<file path="src/rtl/pmem_arbiter.sv">
`default_nettype none
// ============================================================================
// Module   : pmem_arbiter
// Purpose  : Shares one line-granular physical-memory port among NUM_CLIENTS
//            cache clients. Define PMEM_ARB_ROUND_ROBIN_EN for round-robin
//            arbitration; otherwise fixed priority (lowest index wins).
// Revision : 1.0 - initial release
// ============================================================================
module pmem_arbiter #(
  parameter int NUM_CLIENTS = 2,
  parameter int LINE_WIDTH  = 256,
  parameter int ADDR_WIDTH  = 32
) (
  input  logic                              clk,
  input  logic                              rst_n,
  input  logic [NUM_CLIENTS-1:0]            client_read,
  input  logic [NUM_CLIENTS-1:0]            client_write,
  input  logic [NUM_CLIENTS*ADDR_WIDTH-1:0] client_address,
  input  logic [NUM_CLIENTS*LINE_WIDTH-1:0] client_wdata,
  output logic [LINE_WIDTH-1:0]             client_rdata,
  output logic [NUM_CLIENTS-1:0]            client_resp,
  input  logic                              pmem_resp,
  input  logic [LINE_WIDTH-1:0]             pmem_rdata,
  output logic                              pmem_read,
  output logic                              pmem_write,
  output logic [ADDR_WIDTH-1:0]             pmem_address,
  output logic [LINE_WIDTH-1:0]             pmem_wdata
);

  localparam int c_IDX_W = $clog2(NUM_CLIENTS);

  typedef enum logic [1:0] {
    IDLE    = 2'd0,
    ISSUE   = 2'd1,
    RESPOND = 2'd2
  } state_t;

  state_t                 r_state;
  state_t                 w_state_next;
  logic [c_IDX_W-1:0]     r_grant;
  logic                   r_op_write;
  logic [ADDR_WIDTH-1:0]  r_addr;
  logic [LINE_WIDTH-1:0]  r_wdata;
  logic [LINE_WIDTH-1:0]  r_rdata;

  logic [NUM_CLIENTS-1:0] w_req;
  logic [c_IDX_W-1:0]     w_lo;
  logic [c_IDX_W-1:0]     w_win;
  logic [ADDR_WIDTH-1:0]  w_addr_arr  [NUM_CLIENTS];
  logic [LINE_WIDTH-1:0]  w_wdata_arr [NUM_CLIENTS];

  assign w_req = client_read | client_write;

  generate
    for (genvar g = 0; g < NUM_CLIENTS; g++) begin : g_unpack
      assign w_addr_arr[g]  = client_address[g*ADDR_WIDTH +: ADDR_WIDTH];
      assign w_wdata_arr[g] = client_wdata[g*LINE_WIDTH +: LINE_WIDTH];
    end
  endgenerate

  // Lowest-index requester: the fixed-priority winner and the round-robin wrap-around case.
  always_comb begin
    w_lo = '0;
    for (int i = NUM_CLIENTS - 1; i >= 0; i--) begin
      if (w_req[i]) w_lo = c_IDX_W'(i);
    end
  end

`ifdef PMEM_ARB_ROUND_ROBIN_EN
  logic [c_IDX_W-1:0] r_last;
  logic [c_IDX_W-1:0] w_hi;
  logic               w_hi_vld;

  // Lowest requester strictly above the last grant; fall back to the lowest overall.
  always_comb begin
    w_hi     = '0;
    w_hi_vld = 1'b0;
    for (int i = NUM_CLIENTS - 1; i >= 0; i--) begin
      if (w_req[i] && (c_IDX_W'(i) > r_last)) begin
        w_hi     = c_IDX_W'(i);
        w_hi_vld = 1'b1;
      end
    end
  end

  assign w_win = w_hi_vld ? w_hi : w_lo;

  always_ff @(posedge clk or negedge rst_n) begin
    if (!rst_n) begin
      r_last <= c_IDX_W'(NUM_CLIENTS - 1);
    end else if ((r_state == IDLE) && (|w_req)) begin
      r_last <= w_win;
    end
  end
`else
  assign w_win = w_lo;
`endif

  always_ff @(posedge clk or negedge rst_n) begin
    if (!rst_n) begin
      r_state <= IDLE;
    end else begin
      r_state <= w_state_next;
    end
  end

  always_comb begin
    w_state_next = r_state;
    case (r_state)
      IDLE:    if (|w_req) w_state_next = ISSUE;
      ISSUE:   if (pmem_resp) w_state_next = RESPOND;
      RESPOND: w_state_next = IDLE;
      default: w_state_next = IDLE;
    endcase
  end

  // Transaction registers: client inputs are only looked at in IDLE.
  always_ff @(posedge clk or negedge rst_n) begin
    if (!rst_n) begin
      r_grant    <= '0;
      r_op_write <= 1'b0;
      r_addr     <= '0;
      r_wdata    <= '0;
      r_rdata    <= '0;
    end else begin
      if ((r_state == IDLE) && (|w_req)) begin
        r_grant    <= w_win;
        r_op_write <= client_write[w_win];
        r_addr     <= w_addr_arr[w_win];
        r_wdata    <= w_wdata_arr[w_win];
      end
      if ((r_state == ISSUE) && pmem_resp) begin
        r_rdata <= pmem_rdata;
      end
    end
  end

  always_comb begin
    pmem_read   = 1'b0;
    pmem_write  = 1'b0;
    client_resp = '0;
    if (r_state == ISSUE) begin
      pmem_read  = ~r_op_write;
      pmem_write = r_op_write;
    end
    if (r_state == RESPOND) begin
      client_resp = NUM_CLIENTS'(1) << r_grant;
    end
  end

  assign pmem_address = r_addr;
  assign pmem_wdata   = r_wdata;
  assign client_rdata = r_rdata;

endmodule
`default_nettype wire

</file>
<file path="config.mk">
export PLATFORM = asap7
export DESIGN_NAME = pmem_arbiter
export DESIGN_NICKNAME = d
export VERILOG_FILES = /design/src/rtl/pmem_arbiter.sv
export SDC_FILE = /design/constraint.sdc
export NUM_CORES = 1
export LEC_CHECK = 0
export BUFFER_PORTS_ARGS = -buffer_cell BUFx4_ASAP7_75t_R
export CAP_MARGIN = 20
export CORE_AREA = 1 1 46.3 46.5
export CORNER = TC
export CTS_CLUSTER_DIAMETER = 50
export DETAILED_ROUTE_END_ITERATION = 10
export DIE_AREA = 0 0 47.3 47.5
export MAX_ROUTING_LAYER = M5
export PLACE_DENSITY = 0.37
export SETUP_SLACK_MARGIN = 30.0
export SYNTH_ARGS = -nofsm -noshare
export SYNTH_HDL_FRONTEND = slang
export SYNTH_SLANG_ARGS = --single-unit
</file>
<file path="constraint.sdc">
# times in ps, capacitances in fF
create_clock -name clk -period 367 [get_ports clk]
set_clock_uncertainty 20 [all_clocks]
set_input_delay 0 -clock clk [delete_from_list [all_inputs] [get_ports clk]]
set_output_delay 0 -clock clk [all_outputs]
set_load 0.5 [all_outputs]
</file>
<file path="asap7_excerpts/config.mk">
# Excerpt of asap7/config.mk
# The design's config.mk overrides what is set with ?=.
export DONT_USE_CELLS          = *x1p*_ASAP7* *xp*_ASAP7*
export DONT_USE_CELLS          += SDF* ICG*
export MIN_ROUTING_LAYER       ?= M2
export MIN_CLK_ROUTING_LAYER   ?= M4
export MAX_ROUTING_LAYER       ?= M7
</file>
<file path="asap7_excerpts/tech.lef">
# Excerpt of asap7/lef/asap7_tech_1x_201209.lef
LAYER M1
  TYPE ROUTING ;
  DIRECTION VERTICAL ;
  PITCH 0.036 ;
  WIDTH 0.018 ;
END M1
LAYER M2
  TYPE ROUTING ;
  DIRECTION HORIZONTAL ;
  WIDTH 0.018 ;
  PITCH 0.045 0.036 ;
END M2
LAYER M3
  TYPE ROUTING ;
  DIRECTION VERTICAL ;
  PITCH 0.036 ;
  WIDTH 0.018 ;
END M3
LAYER M4
  TYPE ROUTING ;
  DIRECTION HORIZONTAL ;
  PITCH 0.048 ;
  WIDTH 0.024 ;
END M4
LAYER M5
  TYPE ROUTING ;
  DIRECTION VERTICAL ;
  PITCH 0.048 ;
  WIDTH 0.024 ;
END M5
LAYER M6
  TYPE ROUTING ;
  DIRECTION HORIZONTAL ;
  PITCH 0.064 ;
  WIDTH 0.032 ;
END M6
LAYER M7
  TYPE ROUTING ;
  DIRECTION VERTICAL ;
  PITCH 0.064 ;
  WIDTH 0.032 ;
  TYPE ROUTING ;
  DIRECTION VERTICAL ;
END M7
# Excerpt of asap7/lef/asap7sc7p5t_28_R_1x_220121a.lef
SITE asap7sc7p5t
  CLASS CORE ;
  SIZE 0.054 BY 0.270 ;
END asap7sc7p5t
</file>
<file path="asap7_excerpts/setRC.tcl">
# Excerpt of asap7/setRC.tcl
# kohm/um and fF/um, for estimates until the routed wires are extracted.
set_layer_rc -layer M2 -resistance 4.62311E-02 -capacitance 1.84542E-01
set_layer_rc -layer M3 -resistance 3.63251E-02 -capacitance 1.53955E-01
set_layer_rc -layer M4 -resistance 2.03083E-02 -capacitance 1.89434E-01
set_layer_rc -layer M5 -resistance 1.93005E-02 -capacitance 1.71593E-01
set_layer_rc -layer M6 -resistance 1.18619E-02 -capacitance 1.76146E-01
set_layer_rc -layer M7 -resistance 1.25311E-02 -capacitance 1.47030E-01
set_wire_rc -signal -resistance 3.23151E-02 -capacitance 1.73323E-01
set_wire_rc -clock -resistance 5.13971E-02 -capacitance 1.44549E-01
</file>
<file path="asap7_excerpts/cells.lib">
/* Parts of the Liberty data used for synthesis and timing (excerpt, values as in the source).
   Cells: for some kinds of gate, the type with the most total area after synthesis of the first
   run. Some cells of the worst setup path after layout of the first run are included. Delay tables
   are given for some arcs of that path, cut to the rows and columns near its slews and loads. Of an
   arc's conditions, only those that set its delay on the path are kept. The other tables are
   samples, cut to their first index points. Units and nominal conditions, the same in each file,
   are given once. Other cells, attributes and tables are omitted. */
/* asap7/lib/NLDM/asap7sc7p5t_AO_RVT_TT_nldm_211120.lib.gz */
library (asap7sc7p5t_AO_RVT_TT_nldm_211120) {
  delay_model : table_lookup;
  capacitive_load_unit (1,ff);
  leakage_power_unit : "1pW";
  time_unit : "1ps";
  voltage_unit : "1V";
  nom_temperature : 25;
  nom_voltage : 0.7;
  operating_conditions (PVT_0P7V_25C) {
    process : 1;
    temperature : 25;
    voltage : 0.7;
  }
  lu_table_template (delay_template_7x7_x1) {
    variable_1 : input_net_transition;
    variable_2 : total_output_net_capacitance;
  }
  cell (AO21x1_ASAP7_75t_R) {
    area : 0.08748;
    pin (Y) {
      direction : output;
      function : "(A1 * A2) + (B)";
      timing () {
        related_pin : "B";
        timing_sense : positive_unate;
        timing_type : combinational;
        when : "(!A1 * A2)";
        cell_rise (delay_template_7x7_x1) {
          index_1 ("5, 10, 20");
          index_2 ("0.72, 1.44");
          values ( \
            "13.7514, 16.8361", \
            "15.5146, 18.6053", \
            "18.483, 21.5831" \
          );
        }
      }
    }
    pin (A1) {
      direction : input;
      capacitance : 0.556025;
    }
    pin (A2) {
      direction : input;
      capacitance : 0.57002;
    }
    pin (B) {
      direction : input;
      capacitance : 0.570737;
    }
  }
}
/* asap7/lib/NLDM/asap7sc7p5t_INVBUF_RVT_TT_nldm_220122.lib.gz */
library (asap7sc7p5t_INVBUF_RVT_TT_nldm_211120) {
  lu_table_template (delay_template_7x7_x1) {
    variable_1 : input_net_transition;
    variable_2 : total_output_net_capacitance;
  }
  cell (BUFx2_ASAP7_75t_R) {
    area : 0.0729;
    pin (Y) {
      direction : output;
      function : "A";
      timing () {
        related_pin : "A";
        timing_sense : positive_unate;
        timing_type : combinational;
        cell_rise (delay_template_7x7_x1) {
          index_1 ("10, 20");
          index_2 ("1.44, 2.88, 5.76");
          values ( \
            "18.9382, 22.2233, 28.3809", \
            "22.2077, 25.515, 31.5351" \
          );
        }
      }
    }
    pin (A) {
      direction : input;
      capacitance : 0.534279;
    }
  }
  cell (BUFx6f_ASAP7_75t_R) {
    area : 0.1458;
    pin (Y) {
      direction : output;
      function : "A";
      timing () {
        related_pin : "A";
        timing_sense : positive_unate;
        timing_type : combinational;
        cell_rise (delay_template_7x7_x1) {
          index_1 ("20, 40, 80");
          index_2 ("5.76, 11.52, 23.04, 46.08, 92.16, 184.32");
          values ( \
            "22.1322, 26.3731, 34.3126, 49.7557, 80.5637, 142.182", \
            "27.1907, 31.4782, 39.4574, 54.9336, 85.8037, 147.427", \
            "34.1041, 38.4662, 46.4557, 61.9693, 92.7839, 154.335" \
          );
        }
      }
    }
    pin (A) {
      direction : input;
      capacitance : 1.20287;
    }
  }
  cell (INVx1_ASAP7_75t_R) {
    area : 0.04374;
    leakage_power () {
      value : 51.1588;
    }
    pin (Y) {
      direction : output;
      function : "!A";
    }
    pin (A) {
      direction : input;
      capacitance : 0.619928;
    }
  }
}
/* asap7/lib/NLDM/asap7sc7p5t_OA_RVT_TT_nldm_211120.lib.gz */
library (asap7sc7p5t_OA_RVT_TT_nldm_211120) {
  power_lut_template (power_template_7x7_x1) {
    variable_1 : input_transition_time;
    variable_2 : total_output_net_capacitance;
  }
  cell (OA222x2_ASAP7_75t_R) {
    area : 0.17496;
    leakage_power () {
      value : 208.511;
    }
    pin (Y) {
      direction : output;
      function : "(A1 * B1 * C1) + (A1 * B1 * C2) + (A1 * B2 * C1) + (A1 * B2 * C2) + (A2 * B1 * C1) + (A2 * B1 * C2) + (A2 * B2 * C1) + (A2 * B2 * C2)";
      internal_power () {
        related_pin : "C2";
        when : "(!A1 * A2 * !B1 * B2 * !C1)";
        rise_power (power_template_7x7_x1) {
          index_1 ("5, 10");
          index_2 ("1.44, 2.88, 5.76");
          values ( \
            "0.165789, 0.169317, 0.174558", \
            "0.16555, 0.168151, 0.173869" \
          );
        }
      }
    }
    pin (A1) {
      direction : input;
      capacitance : 0.589071;
    }
    pin (A2) {
      direction : input;
      capacitance : 0.54543;
    }
    pin (B1) {
      direction : input;
      capacitance : 0.544597;
    }
    pin (B2) {
      direction : input;
      capacitance : 0.498912;
    }
    pin (C1) {
      direction : input;
      capacitance : 0.548482;
    }
    pin (C2) {
      direction : input;
      capacitance : 0.515187;
    }
  }
}
/* asap7/lib/NLDM/asap7sc7p5t_SEQ_RVT_TT_nldm_220123.lib */
library (asap7sc7p5t_SEQ_RVT_TT_nldm_220123) {
  lu_table_template (delay_template_7x7) {
    variable_1 : input_net_transition;
    variable_2 : total_output_net_capacitance;
  }
  power_lut_template (passive_power_template_7x1) {
    variable_1 : input_transition_time;
  }
  cell (DFFASRHQNx1_ASAP7_75t_R) {
    area : 0.37908;
    leakage_power () {
      value : 288.555;
    }
    pin (QN) {
      direction : output;
      function : "IQN";
      timing () {
        related_pin : "CLK";
        timing_sense : non_unate;
        timing_type : rising_edge;
        cell_rise (delay_template_7x7) {
          index_1 ("5, 10, 20");
          index_2 ("2.88, 5.76, 11.52");
          values ( \
            "65.0016, 79.1087, 103.387", \
            "66.7304, 80.8384, 105.117", \
            "70.0939, 84.197, 108.496" \
          );
        }
      }
    }
    pin (CLK) {
      direction : input;
      capacitance : 0.462899;
      internal_power () {
        when : "(!D * !RESETN * !SETN * !QN)";
        rise_power (passive_power_template_7x1) {
          index_1 ("5, 10, 20");
          values ( \
            "0.267014, 0.264108, 0.259228" \
          );
        }
      }
    }
    pin (D) {
      direction : input;
      capacitance : 0.561679;
    }
    pin (RESETN) {
      direction : input;
      capacitance : 0.73979;
    }
    pin (SETN) {
      direction : input;
      capacitance : 1.07945;
    }
    ff (IQN,IQNN) {
      clear : "!SETN";
      clocked_on : "CLK";
      next_state : "!D";
      preset : "!RESETN";
    }
  }
}
/* asap7/lib/NLDM/asap7sc7p5t_SIMPLE_RVT_TT_nldm_211120.lib.gz */
library (asap7sc7p5t_SIMPLE_RVT_TT_nldm_211120) {
  lu_table_template (delay_template_7x7_x1) {
    variable_1 : input_net_transition;
    variable_2 : total_output_net_capacitance;
  }
  cell (AND4x1_ASAP7_75t_R) {
    area : 0.10206;
    leakage_power () {
      value : 92.1278;
    }
    pin (Y) {
      direction : output;
      function : "(A * B * C * D)";
      timing () {
        related_pin : "A";
        timing_sense : positive_unate;
        timing_type : combinational;
        cell_rise (delay_template_7x7_x1) {
          index_1 ("80, 160, 320");
          index_2 ("0.72, 1.44");
          values ( \
            "42.5399, 46.7576", \
            "53.2209, 57.5079", \
            "67.9885, 72.8673" \
          );
        }
      }
    }
    pin (A) {
      direction : input;
      capacitance : 0.59462;
    }
    pin (B) {
      direction : input;
      capacitance : 0.552521;
    }
    pin (C) {
      direction : input;
      capacitance : 0.549304;
    }
    pin (D) {
      direction : input;
      capacitance : 0.567779;
    }
  }
}
</file>
Word level (Yosys, flattened, before mapping)
Cells that the tools add are included.
- bits of input ports: 839
- flip-flop bits (word level): 548
- output and inout bits: 548
- muxes and demuxes: 16
- reductions and logical operators: 5
- order comparisons: 2
- eq/ne operators: 4
- bitwise operators: 3
- shifts and indexed selects: 1
- operators with widths (kind ; number):
    $mux W256 ; 3
    $mux W32 ; 3
    $mux W1 ; 6
    $mux W2 ; 3
    $ne A2 B2 Y1 const B ; 2
    $pmux W2 S2 ; 1
    $eq A2 B1 Y1 const B ; 1
    $eq A2 B2 Y1 const B ; 1
    $ge A2 B2 Y1 const B ; 1
    $logic_and A1 B1 Y1 ; 2
    $logic_not A2 Y1 ; 1
    $lt A1 B2 Y1 const B ; 1
    $not A1 Y2 ; 1
    $or A2 B2 Y2 ; 1
    $reduce_and A2 Y1 ; 1
    $reduce_or A2 Y1 ; 1
    $shl A1 B1 Y2 const A ; 1
    $not A1 Y1 ; 1

Logic depth before layout (Yosys ltp)
Gate-level depths: netlist of the first run.
- depth after elaboration: 7
- mapped depth: 7
- depth with buffers taken out: 3

Least setup slack after synthesis of the first run
OpenSTA, ideal clock, no wires.
- kind: flip-flop to flip-flop
- start: register r_state[0]
- end: register r_wdata[100] (netlist: pmem_wdata[100])
- buffers on the path: 3
- required time: 326.1 ps
- cell stages (with the launch flop): 7
- setup time: 20.9 ps
- setup slack: 88.5 ps
- arrival: 237.6 ps
- clock period less this slack: 278.5 ps
- path through: DFFASRHQNx1 > INVx1 > OR3x1 > BUFx3 > BUFx3 > BUFx3 > OA222x2
- longest elaborated chain between the ends: 2
- ends and longest elaborated chain (what ; RTL line ; source):
    start: declaration ; 38 ; state_t r_state;
    start signal: assignment ; 103 ; r_state <= w_state_next;
    $logic_not A2 Y1 ; 126 ; if ((r_state == IDLE) && (|w_req)) begin
    $logic_and A1 B1 Y1 ; 126 ;
    end signal: assignment ; 130 ; r_wdata <= w_wdata_arr[w_win];
    end: declaration ; 43 ; logic [LINE_WIDTH-1:0] r_wdata;
Every way passes these cells.
A chain may end at the register's enable or synchronous reset.

Final worst setup path of the first run
- start: register r_state[1]
- end: register r_rdata[253] (netlist: client_rdata[253])
- longest elaborated chain between the ends: 2
- ends and longest elaborated chain (what ; RTL line ; source):
    $eq A2 B1 Y1 ; 132 ; if ((r_state == ISSUE) && pmem_resp) begin
    $logic_and A1 B1 Y1 ; 132 ;
    end signal: assignment ; 133 ; r_rdata <= pmem_rdata;
    end: declaration ; 44 ; logic [LINE_WIDTH-1:0] r_rdata;
Every way passes these cells.

The excerpt's cells in the synthesized netlist of the first run
- cells by type (cell ; number ; area of all instances (µm²)):
    DFFASRHQNx1 ; 548 ; 207.736
    OA222x2 ; 288 ; 50.388
    AND4x1 ; 256 ; 26.127
    INVx1 ; 551 ; 24.101
    AO21x1 ; 258 ; 22.570
    BUFx2 ; 154 ; 11.227
    BUFx6f ; 24 ; 3.499
    types not in the excerpt (13) ; 47 ; 4.607
    all cells ; 2126 ; 350.255

Cell delays on the worst setup path of the routed design of the first run
Extracted parasitics: loads include the wires, and delays are computed at the effective capacitance, not at the whole load.
- kind: flip-flop to flip-flop
- clock arrival at the launching flip-flop: 89.7 ps
- arc by arc (cell ; timing arc ; edges ; input wire delay (ps) ; slew at the input (ps) ; fanout ; load capacitance (fF) ; cell delay (ps)):
    DFFASRHQNx1 ; CLK to QN ; rise to rise ; 0.0 ; 14.7 ; 3 ; 3.00 ; 68.8
    BUFx6f ; A to Y ; rise to rise ; 0.2 ; 40.7 ; 16 ; 17.82 ; 29.6
    BUFx6f ; A to Y ; rise to rise ; 7.9 ; 42.8 ; 65 ; 54.59 ; 44.4
    AND4x1 ; A to Y ; rise to rise ; 36.5 ; 142.1 ; 1 ; 0.63 ; 50.3
    BUFx2 ; A to Y ; rise to rise ; 0.0 ; 16.1 ; 1 ; 0.64 ; 19.1
    AO21x1 ; B to Y ; rise to rise ; 0.0 ; 7.3 ; 1 ; 0.56 ; 13.9
    BUFx2 ; A to Y ; rise to rise ; 0.0 ; 10.8 ; 1 ; 0.62 ; 17.3
- arrival: 377.8 ps
- required time: 417.8 ps
- setup slack: 40.0 ps

==> results.yml, run 1 <==
outcome:
  outcome: "finished, violations left"
  violations: "negative hold slack"
place:
  place_area_sq_um: 520
  finalWeightedCongestion: 0.692
  dp_hpwl_mm: 16.7
  numPortBuffers: 1386
  dp_slack_ps: 36.2
synth:
  synth_area_leaders: "DFFASRHQNx1 (59%), OA222x2 (14%), AND4x1 (7.5%)"
  synth_cells: 2126
  synth_cell_types: 20
  yosysTopAreaCell: "DFFASRHQNx1"
  synth_area_sq_um: 350
  ys_seq_area_share_pct: 59.3
  syn_avg_cell_area_sq_um: 0.165
  yosys_warnings: 1
  synth_seq_cells: 548
  synth_top_cell_area_share_pct: 59.3
cells_and_area:
  drive_gt1_share_pct: 63.6
  regArea_sq_um: 208
  multiInputGateArea_sq_um: 101
  postLayoutCoreUtil_pct: 33.4
  final_common_cell: "BUFx2"
  antennaDiodeCount: 0
  area_growth_pct: 95.6
  layout_common_cells: "BUFx2 (1955), BUFx4 (1384), INVx1 (549)"
  final_nets: 6764
  stdcell_area_sq_um: 685
  fill_cells: 10200
clock_tree:
  clk_pin_slew_worst_paths_ps: 15
  cts.sinks: 548
  postCtsSetupRepairBufs: 0
  cts_htree_levels: 2
  cts_root_buffer: "BUFx16f"
  cts_tree: "built"
  clk_latency_ps: 90
  clk_path_buf_depth: 3
  cts_made_buffers: 38
critical_path:
  critPathMaxStageDelay_ps: 69
  endpoint_kind: "flip-flop"
  r2r-end: "client_rdata[253]"
  r2r_cells: 6
  required_ps: 418
  crit_buf_inv: 4
  critPathKind: "reg -> reg"
  path_cells: "BUFx6f -> BUFx6f -> AND4x1 -> BUFx2 -> AO21x1 -> BUFx2"
  cpMaxStageDelayCell: "DFFASRHQNx1"
  worst_setup_path_start_kind: "flip-flop"
  crit_cells: 6
  critPathMaxFanout: 65
  worst_path_dominant_cell_family: "buffers and inverters"
  timing.rr.start: "r_state[1]"
  cp.arrival_ps: 378
  rrSetupSlack_ps: 40
routing:
  drtPass1Iterations: 4
  drc: 0
  finalWirelength_mm: 21.6
  drtAntennaViolNets: 0
  drtIter0Drc: 892
  routed_via_density: 6.57
  vias: 41900
  wl_per_cell_um: 3.39
timing:
  final.period_utilization_pct: 89.1
  whs_ps: -70.2
  tns_ps: 0
  setup_slack_ps: 40.0
  max_freq_mhz: 3060
  final_max_slew_viol_count: 0
  rsz0062_at_grt: "yes"
  worst_slew_pin_slew_ps: 237
  finalSetupViolations: 0
  fin_crit_ps: 327
  worst_slew_margin_rel_pct: 26.0
  hold_viol_final: 484
min_path:
  holdPathEnd: "pmem_wdata[50]"
  hp-start: "client_wdata[306]"
  min-delay-path-class: "in -> reg"
  holdPathStages: 2
floorplanning:
  core_area_sq_mm: 0.00205
  start_util_pct: 17.1
  io_pins: 1387
  die_h_um: 47.5
  die_width_um: 47.3
  die_area_sq_mm: 0.00225
  num_rows: 168
grt:
  grt_pass1_wl_mm: 27.4
  grt_max_degree: 72
  grt_overflow: 0
  grt_pass1_vias: 32300
  grt_use_total_pct: 14.0
flow_run:
  drv_cap: 0
pwr:
  p_leak_nw: 551
  peakVddDrop_mv: 4.91
  powerDensity_mw_per_mm2: 16000
-- cells in the mapped netlist --
cell type / number
AND2x4: 1
BUFx3: 27
NAND2x1: 2
BUFx6f: 24
OA211x2: 1
NOR2x1: 1
AND2x2: 1
OR4x1: 1
INVx1: 551
AND4x1: 256
NAND2x2: 1
TIEHIx1: 1
AO21x1: 258
DFFASRHQNx1: 548
AND3x1: 4
BUFx12f: 2
OR3x1: 3
OA222x2: 288
BUFx2: 154
OA21x2: 2
-- cells by family after synthesis --
logic type,after synthesis,share of synthesized area (%)
AOI/OAI and AO/OA,549,20.9
buffers and inverters,758,11.9
DFF,548,59.3
other,1,0.0125
and+or+nand+nor,270,7.85
-- report_power, final --
part | total, mW | internal, mW | switching, mW
Combinational | 5.71 | 3.20 | 2.51
Clock | 1.96 | 1.20 | 0.752
Sequential | 3.30 | 3.06 | 0.246
-- layout make-up --
class | count | share of cell area [%]
multi-input combinational | 819 | 14.7
sequential | 548 | 30.3
inverter | 551 | 3.53
clock inverter | 9 | 0.268
tie | 548 | 3.50
clock buffer | 61 | 2.88
tap | 421 | 1.79
timing repair buffer | 3419 | 43.0
-- sequential cells by signal (all words and copies together) (netlist names) --
signal	count
r_grant	1
client_rdata	256
r_op_write	1
pmem_wdata	256
pmem_address	32
r_state	2
-- routing by layer --
layer,GRT usage [%],routed length [um],up-vias
M5,5.72,1590,0
M1,-,-,14600
M4,8.20,3110,863
M3,19.3,9610,3223
M2,20.6,7310,23200
M6,-,0,0
M7,-,0,-
-- per-stage QoR --
stage | power [mW] | std cells
after floorplan | 5.87 | 2673
after global placement | 8.50 | 4356
after detailed placement | 8.50 | 4356
after CTS | 10.7 | 5312
after global routing | 11.4 | 6376
final | 11.0 | 6376
-- worst max path at each step --
stage                              to  slack [ps]  startpoint
detailed placement    pmem_wdata[122]          36  r_state[1]
floorplan             pmem_wdata[100]          88  r_state[0]
global placement      pmem_wdata[112]          36  r_state[1]
global route          pmem_wdata[228]          30  r_state[1]
finish              client_rdata[253]          40  r_state[1]
CTS                 client_rdata[245]          35  r_state[0]
-- repair_timing --
item / CTS / global route
hold buffers: 886 / 1063
pin swaps: 0 / 4
cloned: 0 / 1
hold endpoints to repair: 1089 / 548
setup endpoints to repair: 17 / 141
Power figures use the tool's default switching activity.
==> run 2: changes to the inputs <==
--- a/config.mk
+++ b/config.mk
@@ -10,10 +10,12 @@
 export CORE_AREA = 1 1 46.3 46.5
 export CORNER = TC
 export CTS_CLUSTER_DIAMETER = 50
+export CTS_CLUSTER_SIZE = 10
 export DETAILED_ROUTE_END_ITERATION = 10
 export DIE_AREA = 0 0 47.3 47.5
 export MAX_ROUTING_LAYER = M5
 export PLACE_DENSITY = 0.37
+export REMOVE_ABC_BUFFERS = 1
 export SETUP_SLACK_MARGIN = 30.0
 export SYNTH_ARGS = -nofsm -noshare
 export SYNTH_HDL_FRONTEND = slang
==> run 2 against run 1 <==
Effect of this change: the run still ends with negative hold slack unresolved; via count is 1.2% lower; utilization is 0.50 points higher; sequential share of layout area is 0.45 points lower; sequential power hardly changed; maximum frequency is 5.9% lower; power is 4.3% higher; routed wire length is 6.1% lower; largest cell class unchanged.
==> results.yml, run 2 (synthesis gave the netlist of run 1 again) <==
clock_tree:
  cts_tree: "built"
  cts_root_buffer: "BUFx16f"
  cts.sinks: 548
  clk_latency_ps: 92
  clk_path_buf_depth: 3
  cts_htree_levels: 2
  cts_made_buffers: 60
  clk_pin_slew_worst_paths_ps: 12
critical_path:
  worst_setup_path_start_kind: "flip-flop"
  critPathMaxStageDelay_ps: 66
  critPathMaxFanout: 64
  cpMaxStageDelayCell: "DFFASRHQNx1"
  required_ps: 420
  path_cells: "BUFx3 -> INVx2 -> OR3x1 -> BUFx6f -> BUFx3 -> BUFx12f -> BUFx6f -> OA222x2"
  endpoint_kind: "flip-flop"
  cp.arrival_ps: 400
  critPathKind: "reg -> reg"
place:
  finalWeightedCongestion: 0.712
  dp.cells: 4350
  dp_hpwl_mm: 15.3
  numPortBuffers: 1386
timing:
  rsz0062_at_grt: "yes"
  final.period_utilization_pct: 94.7
  hold_viol_final: 504
  worst_slew_margin_rel_pct: 11.5
  fin_crit_ps: 347
  tns_ps: 0
  finalSetupViolations: 0
  max_freq_mhz: 2880
  whs_ps: -68.6
  final_max_slew_viol_count: 0
  worst_slew_pin_slew_ps: 283
cells_and_area:
  fill_cells: 10300
  final_common_cell: "BUFx2"
  regArea_sq_um: 208
  final_nets: 6813
  antennaDiodeCount: 0
  area_growth_pct: 98.5
  postLayoutCoreUtil_pct: 33.9
  stdcell_count: 6395
  multiInputGateArea_sq_um: 101
  drive_gt1_share_pct: 63.7
  layout_common_cells: "BUFx2 (1954), BUFx4 (1385), INVx1 (549)"
grt:
  grt_overflow: 0
  grt_max_degree: 93
  grt_use_total_pct: 13.1
  grt_pass1_wl_mm: 25.9
  grt_pass1_vias: 32500
floorplanning:
  io_pins: 1387
  die_area_sq_mm: 0.00225
  die_h_um: 47.5
  die_width_um: 47.3
  start_util_pct: 17.1
  num_rows: 168
  core_area_sq_mm: 0.00205
min_path:
  min-delay-path-class: "in -> reg"
routing:
  finalWirelength_mm: 20.3
  routed_via_density: 6.47
  vias: 41400
  drtIter0Drc: 860
  wl_m2_mm: 6.96
  wl_m3_mm: 9.71
  drc: 0
  drtPass1Iterations: 4
  drtAntennaViolNets: 0
  wl_m4_mm: 2.43
  wl_per_cell_um: 3.17
pwr:
  powerDensity_mw_per_mm2: 16500
  peakVddDrop_mv: 5.85
  p_leak_nw: 573
  total_power_mw: 11.4
flow_run:
  drv_cap: 0
outcome:
  violations: "negative hold slack"
  outcome: "finished, violations left"
run 2: changes by cell type in the layout (fill, tap and decap cells not counted), sizes merged:
cell | before | now
CKINVDC | 4 | 0
INV | 556 | 551
BUF | 3480 | 3508
run 2: metal layers:
metal / vias to the layer above / part of all wire (%) / track usage, %
M6: 0 / 0 / -
M4: 890 / 12 / 6.14
M1: 14700 / - / -
M5: 0 / 5.9 / 4.07
M3: 2904 / 48 / 19.9
M2: 22900 / 34 / 19.5
M7: - / 0 / -
run 2: final timing paths:
check / start / to / slack, ps / cells past startpoint
min: pmem_rdata[11] / client_rdata[11] / -69 / 3
max: r_state[1] / pmem_wdata[132] / 20 / 8
min reg2reg: client_rdata[232] / client_rdata[232] / 50 / 2
max in group asynchronous: rst_n / client_rdata[6] / 127 / 7
max reg2reg: r_state[1] / pmem_wdata[132] / 20 / 8
min in group asynchronous: rst_n / client_rdata[90] / 19 / 6
run 2: metrics by stage:
step / instance area [sq um] / setup slack, ps
6_report: 695 / 19.6
4_1_cts: 613 / 20.8
2_1_floorplan: 357 / -1257
3_3_place_gp: 520 / 28.4
3_5_place_dp: 520 / 22.3
5_1_grt: 695 / 8.99
run 2: where the power goes:
part	total, mW	switching (mW)	leakage [nW]	internal (mW)
registers	3.31	0.240	98.4	3.07
logic	5.76	2.45	432	3.31
clock network	2.37	0.757	42.9	1.62
total	11.4	3.45	573	7.99
run 2: critical path: cells and delay by family, from the launching register on:
kind / cells / cell delay, ps
buf+inv: 6 / 145
flops: 1 / 66
compound gates: 1 / 34
simple gates: 1 / 24
run 2: final cells by class:
cell class / instances / share of cell area (%)
repair buffers: 3446 / 43.1
flip-flops and latches: 548 / 29.9
multi-input cells: 819 / 14.5
clock buffers: 62 / 3.78
inverters: 551 / 3.47
tie cells: 548 / 3.45
well taps: 421 / 1.77
run 2: repair_timing:
item	CTS	global route
pin swaps	2	21
gates cloned	2	11
endpoints found under the hold margin	1088	547
setup buffers	4	11
endpoints found under the setup margin	101	340
hold buffers	886	1069
==> run 3: changes to the inputs <==
--- a/config.mk
+++ b/config.mk
@@ -6,13 +6,13 @@
 export NUM_CORES = 1
 export LEC_CHECK = 0
 export BUFFER_PORTS_ARGS = -buffer_cell BUFx4_ASAP7_75t_R
-export CAP_MARGIN = 20
 export CORE_AREA = 1 1 46.3 46.5
 export CORNER = TC
 export CTS_CLUSTER_DIAMETER = 50
 export CTS_CLUSTER_SIZE = 10
 export DETAILED_ROUTE_END_ITERATION = 10
 export DIE_AREA = 0 0 47.3 47.5
+export GPL_ROUTABILITY_DRIVEN = 1
 export MAX_ROUTING_LAYER = M5
 export PLACE_DENSITY = 0.37
 export REMOVE_ABC_BUFFERS = 1
==> constraint.sdc (replaced) <==
# times in ps, capacitances in fF
create_clock -name clk -period 367 [get_ports clk]
set_clock_uncertainty 20 [all_clocks]
set_input_delay 0 -clock clk [delete_from_list [all_inputs] [get_ports clk]]
set_output_delay 0 -clock clk [all_outputs]
set_load 5 [all_outputs]
==> run 3 against run 2 <==
Effect of this change: hold slack improved by 1.6 ps; global-route usage about the same; die area unchanged; critical endpoint unchanged; utilization about the same; sequential share of layout area about the same; the flow still finishes with violations (negative hold slack); largest power group unchanged; sequential power about the same; clock-buffer cell count unchanged; via count increased by 0.34%.
==> results.yml, run 3 (synthesis gave the netlist of run 1 again) <==
routing:
  wl_m4_mm: 2.43
  wl_per_cell_um: 3.17
  drtAntennaViolNets: 0
  vias: 41500
  wl_m2_mm: 6.97
  drtIter0Drc: 884
  drc: 0
  finalWirelength_mm: 20.3
  routed_via_density: 6.49
  drtPass1Iterations: 6
  wl_m3_mm: 9.67
cells_and_area:
  postLayoutCoreUtil_pct: 33.9
  layout_common_cells: "BUFx2 (1953), BUFx4 (1385), INVx1 (549)"
  stdcell_area_sq_um: 695
  stdcell_count: 6397
  antennaDiodeCount: 0
  fill_cells: 10200
  final_nets: 6815
  final_common_cell: "BUFx2"
  drive_gt1_share_pct: 63.7
  area_growth_pct: 98.6
pwr:
  peakVddDrop_mv: 5.95
  p_sw_share_pct: 38.3
  p_switching_mw: 4.94
  p_leak_nw: 574
  p_int_mw: 7.98
  p_clk_share_pct: 18.4
  seqPwrFrac_pct: 25.6
  p_comb_share_pct: 56.0
  powerDensity_mw_per_mm2: 18600
  total_power_mw: 12.9
timing:
  tns_ps: 0
  setup_slack_ps: 20.5
  hold_viol_final: 537
  fin_crit_ps: 346
  max_freq_mhz: 2890
  final_max_slew_viol_count: 0
  worst_slew_pin_slew_ps: 280
  rsz0062_at_grt: "yes"
  finalSetupViolations: 0
  final.period_utilization_pct: 94.4
  whs_ps: -67.0
  worst_slew_margin_rel_pct: 12.4
floorplanning:
  die_h_um: 47.5
  die_width_um: 47.3
  die_area_sq_mm: 0.00225
  io_pins: 1387
  core_area_sq_mm: 0.00205
  num_rows: 168
  start_util_pct: 17.1
grt:
  grt_max_degree: 93
  grt_pass1_wl_mm: 25.9
  grt_overflow: 0
  grt_use_total_pct: 13.1
  grt_pass1_vias: 32500
place:
  place_area_sq_um: 520
  dp_slack_ps: 22.3
  numPortBuffers: 1386
  dp_hpwl_mm: 15.3
  dp.cells: 4350
  finalWeightedCongestion: 0.712
clock_tree:
  cts_tree: "built"
  clk_path_buf_depth: 3
  clk_pin_slew_worst_paths_ps: 12
  cts_root_buffer: "BUFx16f"
  cts_htree_levels: 2
  cts.sinks: 548
  clk_latency_ps: 92
  cts_made_buffers: 60
critical_path:
  critPathMaxStageDelay_ps: 66
  critPathKind: "reg -> reg"
  required_ps: 421
  r2r_cells: 8
  timing.rr.start: "r_state[1]"
  r2r-end: "pmem_wdata[132]"
  path_cells: "BUFx3 -> INVx2 -> OR3x1 -> BUFx6f -> BUFx3 -> BUFx12f -> BUFx6f -> OA222x2"
  cp.arrival_ps: 400
  endpoint_kind: "flip-flop"
  critPathMaxFanout: 64
  rrSetupSlack_ps: 21
  cpMaxStageDelayCell: "DFFASRHQNx1"
  worst_setup_path_start_kind: "flip-flop"
  crit_buf_inv: 6
  worst_path_dominant_cell_family: "buffers and inverters"
flow_run:
  drv_cap: 0
min_path:
  hp-start: "pmem_rdata[99]"
  holdPathEnd: "client_rdata[99]"
  min-delay-path-class: "in -> reg"
  holdPathStages: 3
outcome:
  violations: "negative hold slack"
  outcome: "finished, violations left"
[run 3: worst max-delay path by stage]
stage / startpoint / to / slack [ps] / cells after the start
finish: r_state[1] / pmem_wdata[132] / 21 / 8
global route: r_state[1] / pmem_address[12] / 9 / 8
CTS: r_state[0] / pmem_read / 24 / 5
detailed placement: r_state[0] / pmem_wdata[64] / 22 / 4
global placement: r_state[0] / pmem_wdata[176] / 28 / 4
floorplan: r_state[0] / pmem_address[0] / -1257 / 3
[run 3: power by group through the flow]
stage / logic (mW) / registers (mW) / clock network (mW)
after floorplan: 3.76 / 3.41 / 0
after global placement: 6.61 / 3.34 / 0
after detailed placement: 6.60 / 3.34 / 0
after CTS: 6.87 / 3.31 / 2.41
after global routing: 7.51 / 3.34 / 2.47
final: 7.24 / 3.31 / 2.38
[run 3: layout make-up]
class	instances	area, sq um	area share (%)
Timing Repair Buffer	3448	300	43.2
Inverter	551	24.2	3.47
Tie cell	548	24.0	3.45
Sequential cell	548	208	29.9
Tap cell	421	12.3	1.77
Multi-Input combinational cell	819	101	14.5
Clock buffer	62	26.3	3.78
[run 3: routing by layer]
layer / up-vias / share of wire (%) / GRT usage (%)
M1: 14700 / - / -
M2: 23000 / 34 / 19.6
M3: 2911 / 48 / 19.9
M4: 875 / 12 / 6.14
M5: 0 / 5.9 / 4.08
M6: 0 / 0 / -
M7: - / 0 / -
[run 3: tightest hold or removal path, stage by stage]
cell and delay (ps):
BUFx4 24, AND4x1 19, AO21x1 19
[run 3: repair_timing]
item | CTS | global route
setup buffers | 4 | 14
endpoints found under the hold margin | 1088 | 547
endpoints found under the setup margin | 101 | 350
hold buffers | 886 | 1068
cloned | 3 | 10
pin swaps | 2 | 21
